This run uses the IHP SG13G2 PDK with a modified .lib file. The gates' delay, capacitance and power values were changed, so the results differ from those of the original IHP SG13G2. The other PDK files (.lef, .gds, wire RC) are unchanged.

**config.mk**
```make
export PLATFORM = ihp-sg13g2
export DESIGN_NAME = fifo_param
export DESIGN_NICKNAME = d
export VERILOG_FILES = /design/src/rtl/fifo_param.sv
export SDC_FILE = /design/constraint.sdc
export NUM_CORES = 1
export LEC_CHECK = 0
export ABC_AREA = 1
export BUFFER_PORTS_ARGS = -buffer_cell sg13g2_buf_1
export CAP_MARGIN = 20
export CORE_UTILIZATION = 57
export DETAILED_ROUTE_END_ITERATION = 7
export LIB_FILES = /design/modified/sg13g2_stdcell_typ_1p20V_25C.lib
export PLACE_DENSITY = 0.83
export SETUP_SLACK_MARGIN = 0.4
export SLEW_MARGIN = 20
export SYNTH_ARGS = -nofsm -noshare
export SYNTH_HDL_FRONTEND = slang
export SYNTH_SLANG_ARGS = --single-unit
```
**constraint.sdc**
```tcl
create_clock -name clk -period 1 [get_ports clk]
set_input_delay 0.1 -clock clk [delete_from_list [all_inputs] [get_ports clk]]
set_output_delay 0.1 -clock clk [all_outputs]
set_load 0.01 [all_outputs]
```
**src/rtl/fifo_param.sv**
```systemverilog
// rtl/fifo_param.sv - parameterised synchronous circular-buffer FIFO with level and sticky error flags
module fifo_param #(
    parameter int WIDTH     = 8,
    parameter int DEPTH     = 4,
    parameter int AFULL_TH  = 3,
    parameter int AEMPTY_TH = 1
) (
    input  logic                     clk,
    input  logic                     rst,
    input  logic [WIDTH-1:0]         in,
    input  logic                     write_en,
    input  logic                     read_en,
    input  logic                     flush,
    input  logic                     err_clr,
    output logic [WIDTH-1:0]         out,
    output logic                     full,
    output logic                     empty,
    output logic                     almost_full,
    output logic                     almost_empty,
    output logic [$clog2(DEPTH):0]   count,
    output logic                     overflow,
    output logic                     underflow
);

    localparam int AW = $clog2(DEPTH);
    localparam int CW = AW + 1;

    logic [WIDTH-1:0] mem [DEPTH];

    logic [AW-1:0]    wptr_q, wptr_d;
    logic [AW-1:0]    rptr_q, rptr_d;
    logic [CW-1:0]    count_q, count_d;
    logic [WIDTH-1:0] out_q, out_d;
    logic             full_q, full_d;
    logic             empty_q, empty_d;
    logic             afull_q, afull_d;
    logic             aempty_q, aempty_d;
    logic             ovf_q, ovf_d;
    logic             udf_q, udf_d;

    logic rd_ok, wr_ok, rd_go, wr_go, ovf_evt, udf_evt, mem_we;

    // Next-state: accept/reject decisions, pointer/count update, flush and reset overrides, flags from the new count
    always_comb begin
        wptr_d  = wptr_q;
        rptr_d  = rptr_q;
        count_d = count_q;
        out_d   = out_q;
        ovf_d   = ovf_q;
        udf_d   = udf_q;

        // A read frees a slot in the same edge, so a full FIFO can still take a write alongside it.
        rd_ok   = read_en && !empty_q;
        wr_ok   = write_en && (!full_q || rd_ok);
        rd_go   = rd_ok && !flush;
        wr_go   = wr_ok && !flush;
        ovf_evt = !flush && write_en && !wr_ok;
        udf_evt = !flush && read_en && !rd_ok;

        // Clear first so an error in the same cycle leaves the flag set.
        if (err_clr) begin
            ovf_d = 1'b0;
            udf_d = 1'b0;
        end
        if (ovf_evt) ovf_d = 1'b1;
        if (udf_evt) udf_d = 1'b1;

        if (rd_go) begin
            out_d  = mem[rptr_q];
            rptr_d = rptr_q + AW'(1);
        end
        if (wr_go) begin
            wptr_d = wptr_q + AW'(1);
        end

        case ({wr_go, rd_go})
            2'b10:   count_d = count_q + CW'(1);
            2'b01:   count_d = count_q - CW'(1);
            default: count_d = count_q;
        endcase

        // Flush only rewinds pointers; stored words stay in the array.
        if (flush) begin
            wptr_d  = '0;
            rptr_d  = '0;
            count_d = '0;
        end

        if (rst) begin
            wptr_d  = '0;
            rptr_d  = '0;
            count_d = '0;
            out_d   = '0;
            ovf_d   = 1'b0;
            udf_d   = 1'b0;
        end

        full_d   = (count_d == CW'(DEPTH));
        empty_d  = (count_d == '0);
        afull_d  = (count_d >= CW'(AFULL_TH));
        aempty_d = (count_d <= CW'(AEMPTY_TH));

        mem_we   = wr_go && !rst;
    end

    // State registers with synchronous active-high reset folded into the next-state logic
    always_ff @(posedge clk) begin
        wptr_q   <= wptr_d;
        rptr_q   <= rptr_d;
        count_q  <= count_d;
        out_q    <= out_d;
        full_q   <= full_d;
        empty_q  <= empty_d;
        afull_q  <= afull_d;
        aempty_q <= aempty_d;
        ovf_q    <= ovf_d;
        udf_q    <= udf_d;
    end

    // Storage array write port; no reset on the array itself
    always_ff @(posedge clk) begin
        if (mem_we) begin
            mem[wptr_q] <= in;
        end
    end

    assign out          = out_q;
    assign count        = count_q;
    assign full         = full_q;
    assign empty        = empty_q;
    assign almost_full  = afull_q;
    assign almost_empty = aempty_q;
    assign overflow     = ovf_q;
    assign underflow    = udf_q;

endmodule
```
**ihp-sg13g2_excerpts/config.mk**
```make
# From ihp-sg13g2/config.mk (excerpt)
# A value set with ?= is a default, which the design's own settings replace.
export DONT_USE_CELLS += \
sg13g2_lgcp_1 \
sg13g2_sighold \
sg13g2_slgcp_1 \
sg13g2_dfrbp_2
export IO_PLACER_V ?= Metal2
export IO_PLACER_H ?= Metal3
export MIN_ROUTING_LAYER    ?= Metal2
export MAX_ROUTING_LAYER    ?= Metal5
```
**ihp-sg13g2_excerpts/tech.lef**
```lef
# From ihp-sg13g2/lef/sg13g2_tech.lef (excerpt)
LAYER Metal1
  TYPE ROUTING ;
  DIRECTION HORIZONTAL ;
  PITCH 0.42 ;
  WIDTH 0.16 ;
END Metal1
LAYER Metal2
  TYPE ROUTING ;
  DIRECTION VERTICAL ;
  PITCH 0.48 ;
  WIDTH 0.20 ;
END Metal2
LAYER Metal3
  TYPE ROUTING ;
  DIRECTION HORIZONTAL ;
  PITCH 0.42 ;
  WIDTH 0.20 ;
END Metal3
LAYER Metal4
  TYPE ROUTING ;
  DIRECTION VERTICAL ;
  PITCH 0.48 ;
  WIDTH 0.20 ;
END Metal4
LAYER Metal5
  TYPE ROUTING ;
  DIRECTION HORIZONTAL ;
  PITCH 0.42 ;
  WIDTH 0.20 ;
END Metal5
# From ihp-sg13g2/lef/sg13g2_stdcell.lef (excerpt)
SITE CoreSite
  CLASS CORE ;
  SIZE 0.48 BY 3.78 ;
END CoreSite
```
**ihp-sg13g2_excerpts/setRC.tcl**
```tcl
# From ihp-sg13g2/setRC.tcl (excerpt)
# kohm/um and pF/um, for estimates until the routed wires are extracted.
set_layer_rc -layer Metal2 -resistance 2.53519E-03 -capacitance 1.69121E-04
set_layer_rc -layer Metal3 -resistance 1.54329E-03 -capacitance 1.82832E-04
set_layer_rc -layer Metal4 -resistance 6.31424E-04 -capacitance 1.66454E-04
set_layer_rc -layer Metal5 -resistance 6.84051E-04 -capacitance 8.57431E-05
set_wire_rc -signal -resistance 2.07259E-03 -capacitance 1.73072E-04
set_wire_rc -clock -resistance 2.48603E-03 -capacitance 1.44812E-04
```
**ihp-sg13g2_excerpts/modified/cells.lib**
```liberty
/* modified .lib: these are not the original PDK's values */
/* An excerpt, not the whole library; the values are the modified ones that the flow read. It holds,
   for a selection of cell families, the type with the most instances after synthesis of run 1. It
   also covers part of the worst setup path after layout of run 1. Some of that path's arcs have
   their delay table, with only the index points near the path's slews and loads. The other tables
   are samples, cut to their first index points. Everything else is left out. */
/* /design/modified/sg13g2_stdcell_typ_1p20V_25C.lib (modified) */
library (sg13g2_stdcell_typ_1p20V_25C) {
  delay_model : table_lookup;
  capacitive_load_unit (1,pf);
  leakage_power_unit : "1pW";
  time_unit : "1ns";
  voltage_unit : "1V";
  nom_voltage : 1.2;
  power_lut_template (POWER_7x7ds1) {
    variable_1 : input_transition_time;
    variable_2 : total_output_net_capacitance;
  }
  lu_table_template (TIMING_DELAY_7x7ds1) {
    variable_1 : input_net_transition;
    variable_2 : total_output_net_capacitance;
  }
  power_lut_template (passive_POWER_7x1ds1) {
    variable_1 : input_transition_time;
  }
  cell (sg13g2_a21oi_1) {
    area : 9.072;
    cell_leakage_power : 51.5147;
    pin (Y) {
      direction : "output";
      function : "!((A1*A2)+B1)";
      max_capacitance : 0.3;
      timing () {
        related_pin : "A1";
        timing_sense : negative_unate;
        timing_type : combinational;
        cell_rise (TIMING_DELAY_7x7ds1) {
          index_1 ("0.0186, 0.0966");
          index_2 ("0.001, 0.0234");
          values ( \
            "0.0417501, 0.159046", \
            "0.0646565, 0.187934" \
          );
        }
      }
    }
    pin (A1) {
      direction : "input";
      capacitance : 0.00277281;
    }
    pin (A2) {
      direction : "input";
      capacitance : 0.00280553;
    }
    pin (B1) {
      direction : "input";
      capacitance : 0.00264803;
    }
  }
  cell (sg13g2_buf_2) {
    area : 9.072;
    cell_leakage_power : 139.79;
    pin (X) {
      direction : "output";
      function : "A";
      max_capacitance : 0.6;
      timing () {
        related_pin : "A";
        timing_sense : positive_unate;
        timing_type : combinational;
        cell_rise (TIMING_DELAY_7x7ds1) {
          index_1 ("0.0186, 0.0966");
          index_2 ("0.001, 0.0468");
          values ( \
            "0.0364444, 0.0820313", \
            "0.0607805, 0.10707" \
          );
        }
      }
    }
    pin (A) {
      direction : "input";
      capacitance : 0.00227876;
    }
  }
  cell (sg13g2_dfrbpq_1) {
    area : 48.9888;
    cell_leakage_power : 239.943;
    pin (Q) {
      direction : "output";
      function : "IQ";
      max_capacitance : 0.3;
    }
    pin (CLK) {
      direction : "input";
      capacitance : 0.00196647;
      internal_power () {
        rise_power (passive_POWER_7x1ds1) {
          index_1 ("0.0186, 0.0966");
          values ( \
            "0.0110468, 0.0106605" \
          );
        }
      }
    }
    pin (D) {
      direction : "input";
      capacitance : 0.00100793;
    }
    pin (RESET_B) {
      direction : "input";
      capacitance : 0.00361153;
    }
    ff (IQ,IQN) {
      clear : "RESET_B'";
      clocked_on : "CLK";
      next_state : "D";
    }
  }
  cell (sg13g2_dfrbpq_2) {
    area : 50.8032;
    pin (Q) {
      direction : "output";
      function : "IQ";
      max_capacitance : 0.6;
      timing () {
        related_pin : "CLK";
        timing_sense : non_unate;
        timing_type : rising_edge;
        cell_rise (TIMING_DELAY_7x7ds1) {
          index_1 ("0.0186, 0.0966, 0.174");
          index_2 ("0.001, 0.0468");
          values ( \
            "0.115561, 0.165079", \
            "0.141469, 0.190982", \
            "0.159193, 0.208695" \
          );
        }
      }
    }
    pin (CLK) {
      direction : "input";
      capacitance : 0.00197313;
    }
    pin (D) {
      direction : "input";
      capacitance : 0.00101053;
    }
    pin (RESET_B) {
      direction : "input";
      capacitance : 0.00364281;
    }
    ff (IQ,IQN) {
      clear : "RESET_B'";
      clocked_on : "CLK";
      next_state : "D";
    }
  }
  cell (sg13g2_inv_1) {
    area : 5.4432;
    cell_leakage_power : 36.5419;
    pin (Y) {
      direction : "output";
      function : "!(A)";
      max_capacitance : 0.3;
      timing () {
        related_pin : "A";
        timing_sense : negative_unate;
        timing_type : combinational;
        cell_rise (TIMING_DELAY_7x7ds1) {
          index_1 ("0.0186, 0.0966, 0.174");
          index_2 ("0.001, 0.0234, 0.039");
          values ( \
            "0.01748, 0.0721624, 0.108916", \
            "0.0338584, 0.108272, 0.146491", \
            "0.0420404, 0.136876, 0.179551" \
          );
        }
      }
    }
    pin (A) {
      direction : "input";
      capacitance : 0.00260938;
    }
  }
  cell (sg13g2_mux2_1) {
    area : 18.144;
    cell_leakage_power : 150.267;
    pin (X) {
      direction : "output";
      function : "(!S*A0)+(S*A1)";
      max_capacitance : 0.3;
      timing () {
        related_pin : "A0";
        timing_sense : positive_unate;
        timing_type : combinational;
        cell_rise (TIMING_DELAY_7x7ds1) {
          index_1 ("0.0186, 0.0966, 0.174");
          index_2 ("0.001, 0.0234");
          values ( \
            "0.0629876, 0.119291", \
            "0.0913016, 0.14787", \
            "0.110569, 0.16785" \
          );
        }
      }
    }
    pin (A0) {
      direction : "input";
      capacitance : 0.00197419;
    }
    pin (A1) {
      direction : "input";
      capacitance : 0.00204807;
    }
    pin (S) {
      direction : "input";
      capacitance : 0.00358572;
    }
  }
  cell (sg13g2_nand2_1) {
    area : 7.2576;
    cell_leakage_power : 39.8103;
    pin (Y) {
      direction : "output";
      function : "!(A*B)";
      max_capacitance : 0.3;
      timing () {
        related_pin : "A";
        timing_sense : negative_unate;
        timing_type : combinational;
        cell_rise (TIMING_DELAY_7x7ds1) {
          index_1 ("0.0186, 0.0966, 0.174");
          index_2 ("0.001, 0.0234, 0.039");
          values ( \
            "0.0220365, 0.0842545, 0.126193", \
            "0.0423944, 0.125628, 0.169062", \
            "0.0525539, 0.158409, 0.207031" \
          );
        }
      }
      internal_power () {
        related_pin : "B";
        rise_power (POWER_7x7ds1) {
          index_1 ("0.0186, 0.0966, 0.174");
          index_2 ("0.001, 0.0234");
          values ( \
            "0.00143861, 0.00154742", \
            "0.00132611, 0.00144703", \
            "0.0014119, 0.00140155" \
          );
        }
      }
    }
    pin (A) {
      direction : "input";
      capacitance : 0.00271277;
    }
    pin (B) {
      direction : "input";
      capacitance : 0.00279943;
    }
  }
  cell (sg13g2_nor2_1) {
    area : 7.2576;
    cell_leakage_power : 39.8033;
    pin (Y) {
      direction : "output";
      function : "!(A+B)";
      max_capacitance : 0.3;
      timing () {
        related_pin : "B";
        timing_sense : negative_unate;
        timing_type : combinational;
        cell_rise (TIMING_DELAY_7x7ds1) {
          index_1 ("0.0186, 0.0966, 0.174");
          index_2 ("0.001, 0.0234, 0.039");
          values ( \
            "0.0304816, 0.14438, 0.22186", \
            "0.0501537, 0.174742, 0.252308", \
            "0.0607798, 0.203346, 0.282019" \
          );
        }
      }
    }
    pin (A) {
      direction : "input";
      capacitance : 0.00291905;
    }
    pin (B) {
      direction : "input";
      capacitance : 0.0028023;
    }
  }
  cell (sg13g2_nor2_2) {
    area : 10.8864;
    pin (Y) {
      direction : "output";
      function : "!(A+B)";
      max_capacitance : 0.3;
      timing () {
        related_pin : "A";
        timing_sense : negative_unate;
        timing_type : combinational;
        cell_fall (TIMING_DELAY_7x7ds1) {
          index_1 ("0.0186, 0.0966, 0.174");
          index_2 ("0.001, 0.0234");
          values ( \
            "0.0203345, 0.0437025", \
            "0.0420453, 0.0790908", \
            "0.0542565, 0.103018" \
          );
        }
      }
    }
    pin (A) {
      direction : "input";
      capacitance : 0.00557119;
    }
    pin (B) {
      direction : "input";
      capacitance : 0.00538015;
    }
  }
  cell (sg13g2_o21ai_1) {
    area : 9.072;
    cell_leakage_power : 105.111;
    pin (Y) {
      direction : "output";
      function : "!((A1+A2)*B1)";
      max_capacitance : 0.3;
      timing () {
        related_pin : "A1";
        timing_sense : negative_unate;
        timing_type : combinational;
        cell_rise (TIMING_DELAY_7x7ds1) {
          index_1 ("0.0186, 0.0966");
          index_2 ("0.001, 0.0234");
          values ( \
            "0.0401049, 0.134176", \
            "0.057209, 0.153619" \
          );
        }
      }
      internal_power () {
        related_pin : "B1";
        rise_power (POWER_7x7ds1) {
          index_1 ("0.0186, 0.0966, 0.174");
          index_2 ("0.001, 0.0234, 0.039");
          values ( \
            "0.00127734, 0.0016647, 0.00165895", \
            "0.00116167, 0.00148667, 0.00151607", \
            "0.0012735, 0.00137757, 0.00148041" \
          );
        }
      }
    }
    pin (A1) {
      direction : "input";
      capacitance : 0.00286582;
    }
    pin (A2) {
      direction : "input";
      capacitance : 0.00283951;
    }
    pin (B1) {
      direction : "input";
      capacitance : 0.00272819;
    }
  }
  cell (sg13g2_tiehi) {
    area : 7.2576;
    cell_leakage_power : 34.259;
    pin (L_HI) {
      direction : "output";
      function : "1";
    }
  }
  cell (sg13g2_xnor2_1) {
    area : 14.5152;
    cell_leakage_power : 79.8545;
    pin (Y) {
      direction : "output";
      function : "!(A^B)";
      max_capacitance : 0.3;
      timing () {
        related_pin : "A";
        timing_sense : non_unate;
        timing_type : combinational;
        cell_rise (TIMING_DELAY_7x7ds1) {
          index_1 ("0.0186, 0.0966");
          index_2 ("0.001, 0.0234");
          values ( \
            "0.0549401, 0.188279", \
            "0.0827572, 0.220769" \
          );
        }
      }
    }
    pin (A) {
      direction : "input";
      capacitance : 0.00590288;
    }
    pin (B) {
      direction : "input";
      capacitance : 0.00534273;
    }
  }
}
```
# results with the modified .lib
-- After elaboration in Yosys (flattened, before gate mapping)
Memory sizes are Yosys's and may differ from the RTL's. A register that Yosys moved wholly into a read port is not among the register bits.
Cells that the tools add are included.
- flip-flop bits (word level): 13
- RAM bits: 32
- output and inout bits: 17
- logic and storage cells: 47
- memories kept: 1
- memories (name ; words ; bits a word ; rd ports ; clocked after Yosys merged registers in ; wr ports ; RTL line ; RTL):
    mem ; 4 ; 8 ; 1 ; 1 ; 1 ; 28 ; logic [WIDTH-1:0] mem [DEPTH];
- $add $sub $neg: 4
- magnitude comparators: 2
- equality and inequality tests: 3
- muxes and demuxes: 8
- reduce and logical (&&, ||, !) cells: 20
- operator list (operator ; count):
    1-bit logical AND ; 9
    1-bit zero test ; 6
    3-bit 2-to-1 mux ; 2
    3-bit case mux with 2 select lines ; 1
    1-bit 2-to-1 mux ; 5
    2-bit by 1-bit adder with 2-bit output, second input constant ; 2
    2-bit nonzero test ; 2
    3-bit by 1-bit adder with 3-bit output, second input constant ; 1
    3-bit == test, second input constant ; 1
    3-bit by 2-bit >= comparator with 1-bit output, second input constant ; 1
    3-bit by 1-bit <= comparator with 1-bit output, second input constant ; 1
    3-bit zero test ; 1
    3-bit by 1-bit subtractor with 3-bit output, second input constant ; 1
    2-bit by 1-bit == test with 1-bit output, second input constant ; 1
    2-bit == test, second input constant ; 1
    2-bit OR reduction ; 1
    1-bit logical OR ; 1

-- Logic depth before layout (Yosys ltp)
Gate-level depths: netlist of run 1.
- word-level depth: 10
- mapped depth: 11
- mapped depth without buffers: 10

-- Worst setup path before layout of run 1
OpenSTA, ideal clock, no wires.
- kind: register to register
- start point: register empty_q (netlist: empty)
- end point: memory mem[1][6]
- setup time: 81 ps
- arrival time: 610 ps
- required time: 919 ps
- setup slack: 309 ps
- stages on the path, launching flop included: 10
- period minus slack after synthesis: 691 ps
- cells stage by stage: dfrbpq_1 > o21ai_1 > nand2_2 > nor2_2 > inv_2 > nor2_2 > nand2_2 > buf_4 > nand2_1 > o21ai_1
- cells in the longest elaborated chain, start to end: 8
- RTL lines (what ; RTL line ; RTL):
    from (decl) ; 35 ; logic empty_q, empty_d;
    from (signal assigned) ; 113 ; empty_q <= empty_d;
    1-bit zero test ; 53 ; rd_ok = read_en && !empty_q;
    1-bit logical AND ; 53 ;
    1-bit logical OR ; 54 ; wr_ok = write_en && (!full_q || rd_ok);
    1-bit logical AND ; 54 ;
    1-bit logical AND ; 56 ; wr_go = wr_ok && !flush;
    1-bit logical AND ; 103 ; mem_we = wr_go && !rst;
    1-bit 2-to-1 mux ; 122 ; if (mem_we) begin
    1-bit 2-to-1 mux (implied by the code) ; 123 ; mem[wptr_q] <= in;
    to (decl) ; 28 ;
Every way passes these cells.

-- Worst setup path after layout of run 1
- start point: register empty_q (netlist: empty)
- end point: register full_q (netlist: full)
- cells in the longest elaborated chain, start to end: 10
- elaborated cells on any way between the ends: 12
- those cells by class: 3 x eq/ne; 3 x mux; 6 x reduce/logical
- RTL lines (what ; RTL line ; RTL):
    1-bit zero test (*) ; 53 ;
    1-bit logical AND (*) ; 53 ;
    1-bit logical OR ; 54 ;
    1-bit logical AND ; 54 ;
    1-bit logical AND ; 56 ;
    2-bit by 1-bit == test with 1-bit output / 2-bit == test (equally long branches) ; 76 ; case ({wr_go, rd_go})
    3-bit case mux with 2 select lines (*) ; 76 ;
    3-bit 2-to-1 mux (*) ; 83 ; if (flush) begin
    3-bit 2-to-1 mux (*) ; 89 ; if (rst) begin
    3-bit == test (*) ; 98 ; full_d = (count_d == CW'(DEPTH));
    named net full_d ; 34 ; logic full_q, full_d;
    to (signal assigned) ; 112 ; full_q <= full_d;
    to (decl) ; 34 ;
Mark *: on every way through the listed nets, which the timed path passes. The rest lies on a longest branch.
A chain may end at the register's enable or synchronous reset.

-- The excerpt's cells in the synthesized netlist of run 1
- instances and area (cell ; count ; total area (um^2)):
    o21ai_1 ; 67 ; 607.8
    dfrbpq_1 ; 53 ; 2596.4
    nand2_1 ; 40 ; 290.3
    inv_1 ; 36 ; 196.0
    a21oi_1 ; 26 ; 235.9
    nor2_1 ; 16 ; 116.1
    mux2_1 ; 8 ; 145.2
    buf_2 ; 6 ; 54.4
    nor2_2 ; 3 ; 32.7
    xnor2_1 ; 1 ; 14.5
    tiehi ; 1 ; 7.3
    other types (11) ; 26 ; 252.2
    all cells ; 283 ; 4548.7

-- Slew, load and delay along the final worst setup path of run 1
With extracted wires. A load is pins plus wire; the timer also models wire resistance, so a delay can differ from the table's value at that load.
- kind: register to register
- clock arrival at the launching flip-flop: 0.1428 ns
- arc by arc (cell ; arc ; transitions ; wire delay to the input (ns) ; input slew (ns) ; load (pF) ; arc delay (ns)):
    dfrbpq_2 ; CLK to Q ; rise to rise ; 0.0000 ; 0.0354 ; 0.0173 ; 0.1386
    buf_1 ; A to X ; rise to rise ; 0.0001 ; 0.0330 ; 0.0042 ; 0.0424
    buf_2 ; A to X ; rise to rise ; 0.0000 ; 0.0176 ; 0.0072 ; 0.0423
    nor2_2 ; A to Y ; rise to fall ; 0.0000 ; 0.0170 ; 0.0182 ; 0.0375
    nor3_2 ; B to Y ; fall to rise ; 0.0001 ; 0.0358 ; 0.0270 ; 0.1604
    o21ai_1 ; A1 to Y ; rise to fall ; 0.0004 ; 0.1720 ; 0.0224 ; 0.1201
    buf_1 ; A to X ; fall to fall ; 0.0003 ; 0.0962 ; 0.0069 ; 0.0651
    o21ai_1 ; A1 to Y ; fall to rise ; 0.0001 ; 0.0212 ; 0.0053 ; 0.0586
    o21ai_1 ; A1 to Y ; rise to fall ; 0.0000 ; 0.0520 ; 0.0146 ; 0.0705
    nor2_1 ; B to Y ; fall to rise ; 0.0003 ; 0.0614 ; 0.0044 ; 0.0592
- arrival time: 0.9387 ns
- required time: 1.0527 ns
- setup slack: 0.1140 ns

# results with the modified .lib
==> results.cfg, run 1 <==
[global_routing]
first_pass_grt_wire_length_um = 14100
grt_total_usage_pct = 8.08
globalRoute.totalOverflow = 0
grt_max_degree = 9
grt_antenna_before_repair = 0
number_of_global_route_vias_before_repair = 2323

[timing]
layout_min_cycle_time_ns = 0.886
final_hold_viol_count = 0
skew_ns = 0.00931
timing.max_slew.rel_slack_pct = 87.3
finalCritPeriodShare_pct = 88.6
tightestPinTransition_ns = 0.318
worst_hold_slack_ns = 0.0763
clock.fmax_mhz = 1130
grt_setup_unrepaired = yes
drv_fanout = 0
setup_slack_ns = 0.114
timing.final.max_slew_violations = 0
totalNegativeSetupSlack_ns = 0
finalSetupViolCount = 0

[power_and_ir_drop]
intPower_mw = 3.45
share_clk_of_total_power_pct = 16.5
p_leak_nw = 86.0
power_density_mw_per_mm2 = 671
p_sw_share_pct = 16.3
peakVddDrop_uv = 5530
power.sequential.fraction_pct = 75.8
fin_total_pwr_mw = 4.12
share_comb_of_total_power_pct = 7.7
p_switching_uw = 671

[cells_and_area]
drive_above_1_share_pct = 23.5
insertedDiodeCount = 0
final_design_area_no_fill_mm2 = 0.00614
design.final.nets = 443
syn2layout_area_growth_pct = 35.1

[critical_path]
crit-reg2reg-launch = empty
cp-start-kind = flop
critical_path.reg2reg.endpoint = full
end_of_the_critical_path = full
worst-endpoint-required_ns = 1.05
minimum_setup_slack_among_reg_to_reg_paths_ns = 0.11
timing.critical_path.fanout_max = 5
worst-endpoint-arrival_ns = 0.94
worst-setup-path-type = flop to flop
cp-startpoint = empty
setup.worst_path.end_class = flop
r2r_cells = 9

[routing]
via_count = 2467
final_antenna_net_count = 0
avgRoutedWirePerCell_um = 23.9
detail_route.wirelength_um = 10400
detailedRoute.firstPassIterationCount = 4
vias_per_cell = 5.68
remaining_drc_errors = 0
detailedRoute.firstIterationViolations = 166

[logic_synthesis]
netlist_top_cells_area = sg13g2_dfrbpq_1 (57%), sg13g2_o21ai_1 (13%), sg13g2_nand2_1 (6.4%)
synth.ff_latch_count = 53
syn_avg_cell_area_um2 = 16.1
post_synth_instance_area_mm2 = 0.00455
synth-seq-area-share_pct = 57.1
synth.distinct_cells = 22
synth_area_leader_cell = sg13g2_dfrbpq_1
synth.yosys.warnings = 1
post-synth-top-area-fraction_pct = 57.1
synthesis.instances = 283

[place]
dp_worst_setup_slack_ns = 0.139
placed_area_mm2 = 0.00521
gp_routability_congestion = 0.475
port_buffers = 30
dp.final_hpwl_um = 5790

[cts]
root_buffer = sg13g2_buf_4
cts_tree = done
clock_latency_late_sink_ns = 0.14
cts.htree.levels = 3
ctsLongestPathBuffers = 2
cts.sinks = 53
worst_setup_hold_path_clk_slew_ns = 0.04
tritoncts.num_buffers = 9

[floorplanning]
floorplan_die_height_um = 124
floorplan.initialDensity_pct = 58.9
dieWidth_um = 124
num_io_pins = 31
floorplan.tapcells = 0
core-area_mm2 = 0.00772
die_area_mm2 = 0.0155
num_rows = 23

[outcome]
outcome = finished clean

[worst_hold_path]
timing.hold.worst.start = err_clr
holdCritPathClass = primary input to flop

[flow_run]
drv.max_cap_violation_count = 0
==> repair_timing <==
| action | in CTS | in global routing |
|---|---|---|
| gates resized for setup | 59 | 31 |
| hold buffers | 0 | 0 |
| cloned | 0 | 0 |
| setup endpoints to repair | 49 | 52 |
| pin swaps | 10 | 10 |
| setup buffers | 37 | 7 |
==> cells in the final DEF (no fill, tap or decap) <==
cell | netlist | final
sg13g2_o21ai_1 | 67 | 67
sg13g2_buf_1 | 6 | 65
sg13g2_tiehi | 1 | 53
sg13g2_dfrbpq_1 | 53 | 50
sg13g2_inv_1 | 36 | 34
sg13g2_nand2_2 | 3 | 29
sg13g2_buf_2 | 6 | 22
sg13g2_a21oi_1 | 26 | 20
sg13g2_nand2_1 | 40 | 14
sg13g2_buf_8 | 0 | 14
sg13g2_nor2_1 | 16 | 11
sg13g2_buf_4 | 1 | 11
sg13g2_nor2_2 | 3 | 8
sg13g2_mux2_1 | 8 | 8
sg13g2_a21oi_2 | 0 | 6
sg13g2_inv_2 | 2 | 4
sg13g2_nor3_2 | 2 | 4
sg13g2_nor3_1 | 5 | 3
sg13g2_nand3_1 | 3 | 3
sg13g2_dfrbpq_2 | 0 | 3
sg13g2_inv_4 | 1 | 1
sg13g2_nor2b_1 | 1 | 1
sg13g2_xnor2_1 | 1 | 1
sg13g2_nand3b_1 | 1 | 1
sg13g2_nand2b_1 | 1 | 1
==> logic make-up (layout without fill, tap and decap cells) <==
| family | count (synthesis) | count (layout) | synth area share, % |
|---|---|---|---|
| XOR/XNOR | 1 | 1 | 0.319 |
| AO/OA/AOI/OAI | 93 | 93 | 18.5 |
| other | 1 | 53 | 0.160 |
| multiplexers | 8 | 8 | 3.19 |
| buffers and inverters | 52 | 151 | 7.34 |
| flip-flops | 53 | 53 | 57.1 |
| AND/OR/NAND/NOR | 75 | 75 | 13.4 |
==> cell usage after synthesis <==
| cell type | number |
|---|---|
| sg13g2_nor3_2 | 2 |
| sg13g2_buf_4 | 1 |
| sg13g2_nand2_1 | 40 |
| sg13g2_nand3b_1 | 1 |
| sg13g2_nor2_1 | 16 |
| sg13g2_buf_1 | 6 |
| sg13g2_inv_4 | 1 |
| sg13g2_nand2b_1 | 1 |
| sg13g2_nor2b_1 | 1 |
| sg13g2_nor3_1 | 5 |
| sg13g2_buf_2 | 6 |
| sg13g2_a21oi_1 | 26 |
| sg13g2_xnor2_1 | 1 |
| sg13g2_o21ai_1 | 67 |
| sg13g2_nand2_2 | 3 |
| sg13g2_nor2_2 | 3 |
| sg13g2_inv_1 | 36 |
| sg13g2_nand3_1 | 3 |
| sg13g2_tiehi | 1 |
| sg13g2_mux2_1 | 8 |
| sg13g2_dfrbpq_1 | 53 |
| sg13g2_inv_2 | 2 |
==> through the flow <==
step | util [%] | std cells
2_1_floorplan | - | 335
3_3_place_gp | 67.5 | 374
3_5_place_dp | 67.5 | 374
4_1_cts | 76.9 | 427
5_1_grt | 79.6 | 434
6_report | 79.6 | 434
==> registers in the layout, indices dropped and copies added, names as in the netlist <==
register	count
almost_empty	1
rptr_q	2
count	3
wptr_q	2
full	1
mem	32
out	8
empty	1
overflow	1
underflow	1
almost_full	1
==> per-layer routing <==
layer   GRT usage [%]  wire length [µm]  vias up  share of wire (%)
Metal3           11.3              3930      120                 38
Metal2           22.1              5460     1125                 53
Metal1              -                 -     1220                  -
Metal4          0.335               937        2                9.0
Metal5              0                37        -               0.36
==> cell type report <==
class	count	area [µm²]
flip-flops and latches	53	2600
multi-input cells	177	1770
clock buffers	16	181
tie cells	53	385
repair buffers	96	980
fillers	291	1580
inverters	39	225
==> how the worst min path moves through the flow <==
stage                end  slack, ns  cells past startpoint
3_5_place_dp   mem[1][3]       0.19                      2
5_1_grt        underflow       0.07                      2
6_report       underflow       0.08                      2
4_1_cts        underflow       0.06                      2
2_1_floorplan   overflow       0.14                      1
3_3_place_gp   mem[1][0]       0.19                      2
==> critical path: stages, from the launching register on <==
cell and delay (ns):
sg13g2_dfrbpq_2 0.14, sg13g2_buf_1 0.04, sg13g2_buf_2 0.04, sg13g2_nor2_2 0.04
sg13g2_nor3_2 0.16, sg13g2_o21ai_1 0.12, sg13g2_buf_1 0.07, sg13g2_o21ai_1 0.06
sg13g2_o21ai_1 0.07, sg13g2_nor2_1 0.06
==> power by group through the flow <==
stage	sequential (mW)	clock, mW	combinational [mW]
floorplan	3.12	0	0.161
global placement	3.13	0	0.220
detailed placement	3.13	0	0.230
CTS	3.12	0.679	0.270
global route	3.13	0.771	0.355
finish	3.12	0.679	0.319
Note: power is estimated with default switching activity, not from simulation.
==> inputs of run 2 (changes only) <==
- BUFFER_PORTS_ARGS: -buffer_cell sg13g2_buf_1 -> -buffer_cell sg13g2_buf_2
- CORE_MARGIN: default -> 22
- CTS_CLUSTER_SIZE: default -> 8
# results with the modified .lib
==> results.cfg, run 2 (synthesis gave the netlist of run 1 again) <==
[floorplanning]
floorplan_die_height_um = 133
num_io_pins = 31
floorplan.initialDensity_pct = 58.9
die_area_mm2 = 0.0178
floorplan.tapcells = 0
num_rows = 23
core-area_mm2 = 0.00772
dieWidth_um = 133

[cells_and_area]
flip_flop_count_of_the_largest_register_after_layout = 32
final_cell_mix = sg13g2_o21ai_1 (67), sg13g2_tiehi (53), sg13g2_dfrbpq_1 (51), sg13g2_buf_1 (49), sg13g2_buf_2 (42)
drive_above_1_share_pct = 30.5
design.final.nets = 449
postLayoutCoreUtil_pct = 82.1
layout_commonest_cell = sg13g2_o21ai_1
seq_area_mm2 = 0.00260
fill_cells = 265
syn2layout_area_growth_pct = 39.4
multi_input_comb_area_mm2 = 0.00180
largest-register = mem
insertedDiodeCount = 0
non_filler_instance_count_after_layout = 440
final_design_area_no_fill_mm2 = 0.00634

[timing]
skew_ns = 0.0135
timing.final.max_slew_violations = 0
final_hold_viol_count = 0
clock.fmax_mhz = 1150
drv_fanout = 0
finalCritPeriodShare_pct = 86.8
grt_setup_unrepaired = yes
totalNegativeSetupSlack_ns = 0
layout_min_cycle_time_ns = 0.868
timing.max_slew.rel_slack_pct = 92.0
tightestPinTransition_ns = 0.202
finalSetupViolCount = 0
worst_hold_slack_ns = 0.0600

[place]
placed_cells = 374
placed_area_mm2 = 0.00527
gp_routability_congestion = 0.495
dp.final_hpwl_um = 6060
port_buffers = 30

[critical_path]
crit_path_top_delay_cell = sg13g2_dfrbpq_2
critPathMaxStageDelay_ns = 0.13
worst-endpoint-required_ns = 1.06
cp-start-kind = flop
timing.critical_path.fanout_max = 3
worstPathCellList = o21ai_1 > nand2_2 > buf_1 > buf_2 > buf_1 > buf_1 > buf_1 > buf_1 > buf_1 > buf_1 > buf_1 > a21oi_2
timing.critical_path.mode_cell = sg13g2_buf_1
worst-setup-path-type = flop to flop
worst-endpoint-arrival_ns = 0.93
setup.worst_path.end_class = flop

[global_routing]
grt_max_degree = 9
globalRoute.totalOverflow = 0
grt_total_usage_pct = 7.64
grt_antenna_before_repair = 0
first_pass_grt_wire_length_um = 15200
number_of_global_route_vias_before_repair = 2367

[cts]
cts_tree = done
ctsLongestPathBuffers = 2
clock_latency_late_sink_ns = 0.15
tritoncts.num_buffers = 9
root_buffer = sg13g2_buf_4
cts.sinks = 53
cts_hold_buffers = 0
cts.htree.levels = 3
worst_setup_hold_path_clk_slew_ns = 0.04

[routing]
final_antenna_net_count = 0
detailedRoute.firstPassIterationCount = 4
detail_route.wirelength_um = 11000
via_count = 2514
remaining_drc_errors = 0
vias_per_cell = 5.71
detailedRoute.firstIterationViolations = 125
avgRoutedWirePerCell_um = 24.9

[worst_hold_path]
holdCritPathClass = primary input to flop

[outcome]
outcome = finished clean

[power_and_ir_drop]
power_density_mw_per_mm2 = 652
peakVddDrop_uv = 3610
p_leak_nw = 84.8

[flow_run]
drv.max_cap_violation_count = 0
[run 2: cell count changes in the layout (fill, tap and decap cells not counted), sizes merged]
cell  previous run  this run
buf            112       118
[run 2: power breakdown]
group	switching (mW)	internal (mW)
clock network	0.413	0.268
registers	0.0661	3.06
logic	0.198	0.132
[run 2: worst max-delay path, delay by kind of cell, from the launching register on]
kind,cells,cell delay [ns]
buf+inv,9,0.40
compound gates,2,0.16
flops,1,0.13
simple gates,1,0.10
[run 2: layer usage]
metal | routed length, µm | share of wire, % | track usage, % | vias to the layer above
Metal3 | 4090 | 37 | 10.3 | 161
Metal1 | - | - | - | 1225
Metal5 | 0 | 0 | 0 | -
Metal4 | 1250 | 11 | 0.766 | 0
Metal2 | 5610 | 51 | 21.0 | 1128
[run 2: area by class of cell]
cell class              count  share of cell area (%)
clock buffers              16                    2.86
inverters                  39                    3.61
multi-input cells         177                    28.4
flip-flops and latches     53                    41.0
tie cells                  53                    6.07
repair buffers            102                    18.1
[run 2: worst paths after layout]
path / startpoint / cells after the start / slack [ns] / end
setup / recovery: empty / 12 / 0.13 / wptr_q[0]
hold / removal: err_clr / 2 / 0.06 / underflow
setup reg to reg: empty / 12 / 0.13 / wptr_q[0]
hold reg to reg: mem[1][6] / 2 / 0.19 / mem[1][6]
[run 2: stage by stage]
step | worst slack [ns] | total power [mW]
after floorplan | 0.323 | 3.28
after global placement | 0.147 | 3.35
after detailed placement | 0.133 | 3.37
after CTS | 0.247 | 4.06
after global routing | 0.116 | 4.26
final | 0.132 | 4.14
[run 2: what timing repair did]
| item | CTS | global route |
|---|---|---|
| setup buffers | 37 | 13 |
| endpoints found under the setup margin | 47 | 51 |
| pin swaps | 11 | 22 |
| resized for setup | 60 | 41 |
==> inputs of run 3 (changes only) <==
- CELL_PAD_IN_SITES_DETAIL_PLACEMENT: default -> 0
- CELL_PAD_IN_SITES_GLOBAL_PLACEMENT: default -> 1
- CORE_UTILIZATION: 57 -> 46
# results with the modified .lib
==> results.cfg, run 3 (synthesis gave the netlist of run 1 again) <==
[cells_and_area]
syn2layout_area_growth_pct = 29.7
largest-register = mem
insertedDiodeCount = 0
drive_above_1_share_pct = 28.0
fill_cells = 550
layout_commonest_cell = sg13g2_o21ai_1
final_cell_mix = sg13g2_o21ai_1 (67), sg13g2_tiehi (53), sg13g2_dfrbpq_1 (51), sg13g2_buf_2 (42), sg13g2_nand2_2 (38)
design.final.nets = 423
flip_flop_count_of_the_largest_register_after_layout = 32
multi_input_comb_area_mm2 = 0.00176
non_filler_instance_count_after_layout = 410
seq_area_mm2 = 0.00260

[floorplanning]
dieWidth_um = 143
floorplan.tapcells = 0
die_area_mm2 = 0.0206
num_rows = 26
num_io_pins = 31
core-area_mm2 = 0.00977
floorplan.initialDensity_pct = 46.6
floorplan_die_height_um = 143

[routing]
metal3RoutedLength_um = 3490
avgRoutedWirePerCell_um = 19.7
detailedRoute.firstPassIterationCount = 4
via_count = 2083
detailedRoute.firstIterationViolations = 96
detail_route.wirelength_um = 8080
metal4RoutedLength_um = 157
final_antenna_net_count = 0
top_signal_layer_used = Metal4
detail_route.wirelength.metal2_um = 4440
vias_per_cell = 5.08
remaining_drc_errors = 0

[global_routing]
globalRoute.totalOverflow = 0
grt_total_usage_pct = 5.59
grt_antenna_before_repair = 0
first_pass_grt_wire_length_um = 12700
number_of_global_route_vias_before_repair = 2094
grt_max_degree = 9

[timing]
layout_min_cycle_time_ns = 0.747
finalSetupViolCount = 0
tightestPinTransition_ns = 0.210
final_hold_viol_count = 0
finalCritPeriodShare_pct = 74.7
drv_fanout = 0
timing.max_slew.rel_slack_pct = 91.6
timing.final.max_slew_violations = 0
grt_setup_unrepaired = yes
skew_ns = 0.00442
worst_hold_slack_ns = 0.0495
clock.fmax_mhz = 1340
totalNegativeSetupSlack_ns = 0

[critical_path]
worst-setup-path-type = flop to flop
setup.worst_path.end_class = flop
worst-endpoint-required_ns = 1.05
timing.critical_path.fanout_max = 8
worst-endpoint-arrival_ns = 0.80
cp-start-kind = flop

[cts]
root_buffer = sg13g2_buf_4
tritoncts.num_buffers = 9
cts.sinks = 53
cts_tree = done
cts.htree.levels = 3
clock_latency_late_sink_ns = 0.14
cts_hold_buffers = 0
worst_setup_hold_path_clk_slew_ns = 0.03
ctsLongestPathBuffers = 2

[power_and_ir_drop]
power_density_mw_per_mm2 = 679
peakVddDrop_uv = 5900
fin_total_pwr_mw = 4.01
p_leak_nw = 158

[place]
port_buffers = 30
dp.final_hpwl_um = 5880
placed_cells = 372
gp_routability_congestion = 0.473

[flow_run]
drv.max_cap_violation_count = 0

[outcome]
outcome = finished clean

[worst_hold_path]
holdCritPathClass = primary input to flop
[run 3: cell types whose count changed in the layout (fill, tap and decap cells not counted), sizes merged]
| cell | delta |
|---|---|
| buf | -30 |
[run 3: critical path, stage by stage (launching register included)]
cell	delay, ns
sg13g2_dfrbpq_2	0.13
sg13g2_o21ai_1	0.07
sg13g2_nand2_2	0.07
sg13g2_nor2_2	0.07
sg13g2_buf_1	0.06
sg13g2_nand3b_1	0.12
sg13g2_buf_4	0.09
sg13g2_o21ai_1	0.05
[run 3: power by group]
group	switching [mW]	internal [mW]	total, mW
clock	0.381	0.238	0.620
combinational	0.156	0.116	0.272
sequential	0.0570	3.06	3.12
[run 3: routing by layer]
| layer | vias up | track usage, % |
|---|---|---|
| Metal1 | 1170 | - |
| Metal2 | 885 | 14.3 |
| Metal3 | 28 | 8.78 |
| Metal4 | 0 | 0 |
| Metal5 | - | 0 |
[run 3: metrics by stage]
| stage | area, µm² | util (%) | setup slack, ns |
|---|---|---|---|
| 3_3_place_gp | 5250 | 53.8 | 0.181 |
| 5_1_grt | 5900 | 60.4 | 0.190 |
| 3_5_place_dp | 5250 | 53.8 | 0.167 |
| 4_1_cts | 5800 | 59.4 | 0.280 |
| 2_1_floorplan | 4990 | - | 0.323 |
| 6_report | 5900 | 60.4 | 0.253 |
[run 3: final timing paths]
kind	startpoint	to	slack (ns)	cells past startpoint
setup / recovery	empty	mem[0][6]	0.25	7
hold / removal	err_clr	underflow	0.05	2
setup reg to reg	empty	mem[0][6]	0.25	7
hold reg to reg	mem[3][2]	mem[3][2]	0.19	2
[run 3: timing repair]
| item | CTS | global route |
|---|---|---|
| setup buffers | 18 | 8 |
| endpoints found under the setup margin | 48 | 51 |
| pin swaps | 12 | 8 |
| resized for setup | 59 | 11 |
[run 3: layout make-up]
class | count | area share [%]
Tie cell | 53 | 6.52
Sequential cell | 53 | 44.1
Multi-Input combinational cell | 177 | 29.9
Timing Repair Buffer | 76 | 13.2
Inverter | 39 | 3.75
Clock buffer | 12 | 2.58
